$ cat src/rtl/cpu_sequencer.sv
// Instruction sequencer: steps the core through READ/LOAD/CALC/WRITE and counts retired instructions.
// Optional RAM stall timeout (into SERR) is compiled in with `define SEQ_STALL_TIMEOUT_EN.
module cpu_sequencer #(
    parameter int                      IP_WIDTH       = 8,
    parameter int                      OPCODE_WIDTH   = 4,
    parameter logic [OPCODE_WIDTH-1:0] HALT_OPCODE    = '1,
    parameter int                      TIMEOUT_CYCLES = 16
) (
    input  logic                    clk,
    input  logic                    rst,
    input  logic                    run,
    input  logic                    ram_busy,
    input  logic [OPCODE_WIDTH-1:0] opcode,
    input  logic [IP_WIDTH-1:0]     ip,
    output logic [2:0]              q,
    output logic                    err,
    output logic                    halted,
    output logic                    retired,
    output logic [15:0]             retire_cnt
);

    typedef enum logic [2:0] {
        SRST   = 3'd0,
        SREAD  = 3'd1,
        SLOAD1 = 3'd2,
        SLOAD2 = 3'd3,
        SCALC  = 3'd4,
        SWRITE = 3'd5,
        SHALT  = 3'd6,
        SERR   = 3'd7
    } state_t;

    state_t      state_reg;
    logic        retired_reg;
    logic [15:0] retire_cnt_reg;
    logic        stall;
    logic        timeout;

    // Only the three RAM-facing states can be stretched by ram_busy.
    assign stall = ram_busy &&
                   ((state_reg == SLOAD1) || (state_reg == SLOAD2) || (state_reg == SWRITE));

`ifdef SEQ_STALL_TIMEOUT_EN
    localparam int CNT_W = (TIMEOUT_CYCLES > 1) ? $clog2(TIMEOUT_CYCLES) : 1;
    localparam logic [CNT_W-1:0] CNT_LAST = CNT_W'(TIMEOUT_CYCLES - 1);

    logic [CNT_W-1:0] stall_cnt_reg;

    assign timeout = stall && (stall_cnt_reg == CNT_LAST);

    always_ff @(posedge clk) begin
        if (rst) begin
            stall_cnt_reg <= '0;
        end else if (!stall) begin
            stall_cnt_reg <= '0;
        end else if (stall_cnt_reg != CNT_LAST) begin
            stall_cnt_reg <= stall_cnt_reg + 1'b1;
        end
    end

    assign err = (state_reg == SERR);
`else
    // Without the timeout the parameter has no effect and SERR cannot be reached.
    logic unused_timeout;
    assign unused_timeout = (TIMEOUT_CYCLES == 0);
    assign timeout        = 1'b0;
    assign err            = 1'b0;
`endif

    always_ff @(posedge clk) begin
        if (rst) begin
            state_reg      <= SRST;
            retired_reg    <= 1'b0;
            retire_cnt_reg <= '0;
        end else begin
            retired_reg <= 1'b0;
            if (timeout) begin
                state_reg <= SERR;
            end else begin
                case (state_reg)
                    SRST:   if (run) state_reg <= SREAD;
                    SREAD:  state_reg <= SLOAD1;
                    SLOAD1: if (!ram_busy) state_reg <= SLOAD2;
                    SLOAD2: begin
                        if (!ram_busy) begin
                            state_reg <= (opcode == HALT_OPCODE) ? SHALT : SCALC;
                        end
                    end
                    SCALC:  state_reg <= SWRITE;
                    SWRITE: begin
                        if (!ram_busy) begin
                            retired_reg <= 1'b1;
                            if (retire_cnt_reg != 16'hFFFF) begin
                                retire_cnt_reg <= retire_cnt_reg + 16'd1;
                            end
                            // Last address halts instead of wrapping the instruction pointer.
                            if (&ip) begin
                                state_reg <= SHALT;
                            end else if (!run) begin
                                state_reg <= SRST;
                            end else begin
                                state_reg <= SREAD;
                            end
                        end
                    end
                    default: state_reg <= state_reg;
                endcase
            end
        end
    end

    assign q          = state_reg;
    assign halted     = (state_reg == SHALT);
    assign retired    = retired_reg;
    assign retire_cnt = retire_cnt_reg;

endmodule

$ cat config.mk
export PLATFORM = ihp-sg13g2
export DESIGN_NAME = cpu_sequencer
export DESIGN_NICKNAME = d
export VERILOG_FILES = /design/src/rtl/cpu_sequencer.sv
export SDC_FILE = /design/constraint.sdc
export NUM_CORES = 1
export LEC_CHECK = 0
export ABC_AREA = 1
export ABC_CLOCK_PERIOD_IN_PS = 2950
export BUFFER_PORTS_ARGS = -buffer_cell sg13g2_buf_1
export CORE_MARGIN = 20
export CORE_UTILIZATION = 30
export CTS_CLUSTER_SIZE = 4
export DETAILED_ROUTE_END_ITERATION = 8
export GPL_TIMING_DRIVEN = 0
export SLEW_MARGIN = 15
export SYNTH_ARGS = -nofsm -noshare
export SYNTH_HDL_FRONTEND = slang
export SYNTH_SLANG_ARGS = --single-unit
$ cat constraint.sdc
create_clock -name clk -period 2.95 [get_ports clk]
set_input_delay 0.59 -clock clk [delete_from_list [all_inputs] [get_ports clk]]
set_output_delay 0.59 -clock clk [all_outputs]
set_load 0.1 [all_outputs]
==> results, run 1 <==
- The detailed-routed wire length on Metal3 is 1.68 mm.
- The synthesized design contains 20 register bits.
- The clock transition time at the flip-flop clock pins of the worst setup and hold paths is 0.04 ns.
- The static power due to leakage is 281 nW.
- TritonCTS built the clock tree.
- Traced cell by cell, the critical path runs through nand2_2 -> nor3_2 -> nand4_1 -> nor3_2 -> nand4_1 -> nor3_2 -> nand3_1 -> buf_4 -> nand2_2 -> inv_8 -> buf_1 -> nor2_2 -> nor2_1.
- The initial utilization of the core area, before any placement, comes to 0.315.
- The final routed wire length divided by cell count is 18.6 µm.
- The worst endpoint data arrival time is 2.22 ns.
- The highest signal layer in the routed design is Metal4.
- The tree built by TritonCTS fans out to 20 sinks.
- The die outline height is 127 µm.
- For this block, the initial DRC count from the detailed router was 33.
- The number of cells traversed by the worst hold path is 2.
- Setup repair after global routing left no endpoint under its margin.
- In this run the number of cells on the critical path is 13.
- The count of cells in the finished layout, fillers not included, comes to 225.
- The data required time of the worst path is 3.02 ns.
- At the end of routability-driven placement, the weighted congestion stood at 0.483.
- For this run, the slowest stage of the critical path takes 0.25 ns.
- The number of well taps is 0.
- The count of pins over their slew limit is 0.
- The final setup violation count is 0.
- The number of instances in the placed design is 220.
- For the final database, setup skew stands at 0.00299 ns.
- For flop-to-flop paths, the worst setup slack is 0.80 ns.
- After legalization and detailed placement, the total HPWL measured 3.52 mm.
- STA classifies the critical path endpoint as a flip-flop.
- The wire length on Metal2 is 2.48 mm.
- The first global-routing pass estimated 6.86 mm of wire.
- The average vias per placed instance is 4.88.
- The startpoint type of the worst setup path is a flip-flop.
- For this design the top-level I/O count stands at 38.
- The hold violation total from the final report is 0.
- The total overflow left after global routing is 0.
- The via count of the routed design is 1,098.
- The power per unit of standard cell area is 233 nW/µm².
- Clock latency on the worst-skew pair, taken at its later pin, is 0.19 ns.
- The number of antenna cells inserted is 0.
- The filler cells instantiated in the layout total 482.
- The cell occurring most often along the worst timing path is sg13g2_nor3_2.
- The type of the tightest min-delay check is flip-flop to flip-flop.
- In this run the post-CTS setup repair buffer count came out at 0.
- The total area of sequential cells is 980 µm².
- The width of the chip is 127 µm.
- The H-tree was split into 2 levels.
- Of the synthesized area, sequential elements account for 0.432.
- The final critical delay including setup and external delays is 2.15 ns.
- The biggest area contributor in the post-synthesis netlist is sg13g2_dfrbpq_1.
- Entering global routing, the biggest net connects 9 pins.
- In the global route stage, overall resource usage came out at 0.0384.
- The cell row count is 22.
- The worst max-slew margin expressed relative to the limit is 0.826.
- For this run, the share of the core covered by cells in the final layout is 0.385.
- The mapped netlist covers 2270 µm².
- The area of the core is 7190 µm².
- Of the cells placed in the final design, the portion with a size suffix greater than 1 is 0.111.
- The total wire length after detailed routing is 4.17 mm.
- The most common cell in the synthesized netlist is sg13g2_nand2_1.
- The layout overhead on the synthesized area is 22.1%.
- The count of warnings emitted by yosys is 1.
- Across all hold checks on the routed design, the worst slack comes to 0.314 ns.
- The number of distinct library cell variants in the gate-level netlist after synthesis is 27.
- The post-cts hold buffer count is 0.
- The total clock buffers created by CTS is 5.
- The combined area of the multi-input logic cells is 1090 µm².
- The number of global-route vias before repair is 1,170.
- The run finished with clean final reports.
- Sorting the synthesized cells by area gives the leading types as sg13g2_dfrbpq_1 43%, sg13g2_nand3_1 8.0%, sg13g2_nand2_1 7.4%.
- At the end of the flow, the number of nets in the layout was 243.
- Across the VDD grid, the largest voltage drop is 0.00403 V.
- Counting every instance in the synthesized netlist gives 161.
- The part of the cycle the worst path needs is 0.728.
- The slew at the pin with the worst max-slew slack is 0.436 ns.
- The Metal4 wire length is 21 µm.
- The area share of the leading cell type in the synthesized netlist is 0.432.
- The max-fanout violation count is 0.
- The most used flip-flop cell after synthesis is sg13g2_dfrbpq_1.
- The tool flagged a number of max-cap violations equal to 0.
- The count of buffers from port buffering is 35.
- Among cell families on the critical path, the largest total delay comes from simple AND/OR/NAND/NOR gates.
- The critical path is of the flip-flop to flip-flop type.
- The clock tree buffer depth is 2.
- The peak fanout along the critical path is 8.
- The register with the most flip-flops in the layout has 16 of them.
- The count of unresolved DRC violations after routing is 0.
- After synthesis, the most frequently instantiated cells are 23 x sg13g2_nand2_1, 20 x sg13g2_dfrbpq_1, 20 x sg13g2_nand3_1.
- The number of antenna violations at the first check in global routing is 0.
- The number of nets still failing antenna checks after routing is 0.
- The post-cts gate resize count is 0.
- Together, buffers and inverters on the worst path number 3.
- The post-route setup TNS is 0 ns.
- The root cell of the clock tree is sg13g2_buf_4.
- On the critical path, the stage with the largest delay is an instance of sg13g2_nand4_1.
- The number of cells on the worst reg-to-reg path is 13.
- The pre-antenna-repair detailed-routing pass consisted of 4 iterations.
- The floorplan step defined a die boundary enclosing 16,100 µm².
- Derived from the worst setup path, the maximum achievable clock frequency is 466 MHz.
- The mean cell area of the mapped netlist is 14.1 µm².
## kinds of logic after synthesis
logic type,Yosys count,share of synthesized area
AO/OA/AOI/OAI,17,0.0721
XOR/XNOR,10,0.0641
buffers and inverters,25,0.0825
flip-flops,20,0.432
other,2,0.00641
AND/OR/NAND/NOR,87,0.343
## worst register-to-register path, stage by stage, from the launching register on
cell	delay (ns)
sg13g2_dfrbpq_1	0.23
sg13g2_nand2_2	0.10
sg13g2_nor3_2	0.17
sg13g2_nand4_1	0.25
sg13g2_nor3_2	0.20
sg13g2_nand4_1	0.25
sg13g2_nor3_2	0.16
sg13g2_nand3_1	0.10
sg13g2_buf_4	0.11
sg13g2_nand2_2	0.10
sg13g2_inv_8	0.04
sg13g2_buf_1	0.19
sg13g2_nor2_2	0.08
sg13g2_nor2_1	0.05
## report_power, final
part | internal, mW | total [mW] | switching [mW]
sequential | 0.387 | 0.401 | 0.0136
combinational | 0.0288 | 0.124 | 0.0952
clock | 0.0622 | 0.119 | 0.0567
total | 0.478 | 0.644 | 0.166
## final cells by class
cell class / count / share of cell area
flip-flops and latches: 20 / 0.354
inverters: 19 / 0.0433
plain buffers: 6 / 0.0243
multi-input cells: 114 / 0.392
tie cells: 21 / 0.0551
repair buffers: 40 / 0.105
clock buffers: 5 / 0.0262
## through the flow
stage / power, mW / worst slack, ns / cell area [µm²]
2_1_floorplan: 0.504 / 0.874 / 2400
3_3_place_gp: 0.527 / 1.06 / 2660
3_5_place_dp: 0.530 / 0.805 / 2690
4_1_cts: 0.649 / 0.790 / 2770
5_1_grt: 0.671 / 0.591 / 2770
6_report: 0.644 / 0.803 / 2770
## layer usage
metal   global-route usage  vias up
Metal2               0.104      446
Metal4                   0        0
Metal1                   -      646
Metal3              0.0557        6
Metal5                   0        -
## worst paths after layout
path / from / end
max: retire_cnt[1] / retire_cnt[8]
min: retire_cnt[7] / retire_cnt[7]
max reg2reg: retire_cnt[1] / retire_cnt[8]
min reg2reg: retire_cnt[7] / retire_cnt[7]
## placed cells by master, fill, tap and decap left out, types with 2 or more instances in the layout
| cell type | n |
|---|---|
| sg13g2_xnor2_1 | 9 |
| sg13g2_nor2_1 | 15 |
| sg13g2_buf_4 | 6 |
| sg13g2_inv_1 | 16 |
| sg13g2_nand2b_1 | 4 |
| sg13g2_inv_2 | 2 |
| sg13g2_nor3_2 | 3 |
| sg13g2_nand2_1 | 23 |
| sg13g2_nand4_1 | 5 |
| sg13g2_nand3_1 | 20 |
| sg13g2_tiehi | 20 |
| sg13g2_nand2_2 | 2 |
| sg13g2_nor2_2 | 9 |
| sg13g2_buf_1 | 44 |
| sg13g2_dfrbpq_1 | 20 |
| sg13g2_o21ai_1 | 5 |
| sg13g2_a21oi_1 | 10 |
| sg13g2_nor3_1 | 3 |
Note: power is estimated with default switching activity, not from simulation.
==> run 2, diff against run 1 <==
--- a/config.mk
+++ b/config.mk
@@ -6,7 +6,7 @@
 export NUM_CORES = 1
 export LEC_CHECK = 0
 export ABC_AREA = 1
-export ABC_CLOCK_PERIOD_IN_PS = 2950
+export ABC_CLOCK_PERIOD_IN_PS = 1800
 export BUFFER_PORTS_ARGS = -buffer_cell sg13g2_buf_1
 export CORE_MARGIN = 20
 export CORE_UTILIZATION = 30
==> constraint.sdc (replaced) <==
create_clock -name clk -period 1.8 [get_ports clk]
set_input_delay 0.36 -clock clk [delete_from_list [all_inputs] [get_ports clk]]
set_output_delay 0.36 -clock clk [all_outputs]
set_load 0.1 [all_outputs]
==> results, run 2 (same netlist as run 1, synthesis figures left out) <==
- The root cell of the clock tree is sg13g2_buf_4.
- The data required time of the worst path is 1.86 ns (-1.16 ns).
- The worst max-slew margin expressed relative to the limit came to 0.824 (-0.00235).
- The clock insertion delay at the later pin of the skew report is 0.18 ns (about the same).
- The peak fanout along the critical path is 8 (unchanged).
- The maximum cell stage delay along the critical path was 0.21 ns (-0.04 ns).
- The dominant delay contributor by cell family on the critical path is simple AND/OR/NAND/NOR gates.
- The area after detailed placement is 2700 µm² (+0.27%).
- In the layout the commonest cells are 58 x sg13g2_buf_1, 23 x sg13g2_nand2_1, 20 x sg13g2_nand3_1, 20 x sg13g2_tiehi.
- Setup repair after global routing left no endpoint under its margin.
- The flip-flop count of the largest register after layout is 16 (unchanged).
- The cell with the largest stage delay on the worst path is sg13g2_dfrbpq_2.
- The first-iteration detailed-routing DRC count is 24 (-27%).
- The final critical delay including setup and external delays came to 1.64 ns (-0.504 ns).
- The number of nets still failing antenna checks after routing was 0 (unchanged).
- The cell row count is 22 (unchanged).
- The total wire length after detailed routing is 4.63 mm (+11%).
- The clock skew after layout is 0.00202 ns (-0.000973 ns).
- STA classifies the critical path startpoint as a flip-flop.
- The max-fanout violation count is 0 (unchanged).
- Leaving out fill and tap cells, the most frequent cell in the layout is sg13g2_buf_1.
- The full die area is 16,100 µm² (unchanged).
- The static power due to leakage is 272 nW (-3.0%).
- The number of iterations in the first detailed-routing pass is 4 (unchanged).
- The total clock buffers created by CTS is 5 (unchanged).
- The critical path in this run is classified as flip-flop to flip-flop.
- The number of antenna violations at the first check in global routing is 0 (unchanged).
- The width of the chip is 127 µm (unchanged).
- The signal on the critical path passes through nand2_2 -> nor3_2 -> nand4_1 -> nor3_2 -> nand4_1 -> nor3_2 -> nand3_1 -> buf_4 -> buf_8 -> buf_2 -> nand3_1 -> nand2_1 -> nor2_1.
- The leftover overflow at the end of global routing is 0 (unchanged).
- The TritonCTS clock tree is done.
- The power per unit of standard cell area is 373 nW/µm² (+60%).
- The part of the cycle the worst path needs is 0.913 (+0.185).
- The clock sink count is 20 (unchanged).
- The via count of the routed design is 1,172 (+6.7%).
- The post-route setup TNS is 0 ns (unchanged).
- The die outline height is 127 µm (unchanged).
- The final-stage net count came to 256 (+5.3%).
- The initial cell density of the core is 0.315 (unchanged).
- The area of the core was 7190 µm² (unchanged).
- The number of levels the H-tree was split into is 2 (unchanged).
- The final setup violation count came to 0 (unchanged).
- The largest net degree at the start of global routing was 9 (unchanged).
- The cell occurring most often along the worst timing path is sg13g2_nor3_2.
- The flow ran to the end, and the final reports show no timing, DRC or antenna violations.
- The post-detailed-placement half-perimeter wirelength is 3.68 mm (+4.4%).
- The clock tree buffer depth is 2 (unchanged).
- The global-route wire length before repair came to 7.14 mm (+4.1%).
- The clock transition time at the flip-flop clock pins of the worst setup and hold paths was 0.04 ns (about the same).
- The hold violation total from the final report is 0 (unchanged).
- The worst hold path belongs to the class flip-flop to flip-flop.
- The highest clock rate is 609 MHz (+31%).
- The post-cts hold buffer count is 0 (unchanged).
- The count of buffering cells on the critical path with inverters included is 3 (unchanged).
- The count of unresolved DRC violations after routing is 0 (unchanged).
- The share of final-layout standard cells stronger than drive strength 1 is 0.129 (+0.0175).
- The count of buffers from port buffering is 35 (unchanged).
- The number of well taps is 0 (unchanged).
- The overall track demand over capacity in global routing is 0.0403 (+0.00186).
- The kind of capture point of the worst setup path is a flip-flop.
- The worst endpoint data arrival time came to 1.70 ns (-0.52 ns).
- The worst vdd rail ir drop is 0.00192 V (-52%).
- The number of global-route vias before repair was 1,195 (+2.1%).
- The average vias per placed instance is 4.86 (-0.35%).
- The weighted congestion reported at the end of routability-driven placement was 0.483 (about the same).
- The final routed wire length divided by cell count is 19.2 µm (+3.6%).
- The number of maximum-capacitance constraint violations is 0 (unchanged).
- The area growth from synthesis to layout is 27.7%.
- The number of antenna cells inserted is 0 (unchanged).
- The slew at the pin with the worst max-slew slack is 0.442 ns (+0.00590 ns).
- The count of pins over their slew limit was 0 (unchanged).
- The I/O pin total is 38 (unchanged).
- The final cell area excluding filler cells is 2890 µm² (+4.6%).
## run 2: cell types whose count changed in the layout (fill, tap and decap cells not counted)
cell             change
sg13g2_dfrbpq_2      +4
sg13g2_dfrbpq_1      -4
sg13g2_buf_1        +14
sg13g2_buf_2         +2
## run 2: cell type report
type	count	area, µm²
inverter	19	120
tie	21	152
multi-input combinational	114	1090
buffer	6	67.1
sequential	20	987
clock buffer	8	94.3
timing repair buffer	53	388
fill	484	4290
## run 2: worst paths after layout
kind,to,slack [ns],from,cells after the start
min reg2reg,retire_cnt[2],0.31,retire_cnt[2],2
min,retire_cnt[2],0.31,retire_cnt[2],2
max,retire_cnt[3],0.16,retire_cnt[1],13
max reg2reg,retire_cnt[3],0.16,retire_cnt[1],13
## run 2: through the flow
| stage | total power [mW] | setup WS [ns] | std cells | hold slack, ns | utilization |
|---|---|---|---|---|---|
| floorplan | 0.826 | -0.0896 | 180 | 0.436 | - |
| global placement | 0.865 | -0.0698 | 215 | 0.294 | 0.371 |
| detailed placement | 0.868 | -0.346 | 220 | 0.301 | 0.376 |
| CTS | 1.09 | 0.00184 | 233 | 0.313 | 0.395 |
| global route | 1.12 | 0.00600 | 241 | 0.320 | 0.403 |
| finish | 1.08 | 0.157 | 241 | 0.308 | 0.403 |
## run 2: tightest hold or removal path, delay by kind of cell (launching register included)
kind / cells / cell delay [ns]
and+or+nand+nor: 2 / 0.08
DFF: 1 / 0.20
## run 2: power by group
group          switching, mW  internal, mW
registers             0.0214         0.635
clock network         0.0968         0.121
logic                  0.158        0.0475
total                  0.276         0.803
## run 2: metal layers
layer   vias to the layer above  GRT usage  wire length (µm)
Metal5                        -          0                 0
Metal4                        0          0               101
Metal3                       15     0.0582              1780
Metal2                      487      0.109              2750
Metal1                      670          -                 -
## run 2: timing repair
item,CTS,global route
gates cloned,0,0
pin swaps,5,6
endpoints found under the setup margin,14,13
resized for setup,2,0
setup buffers,5,8
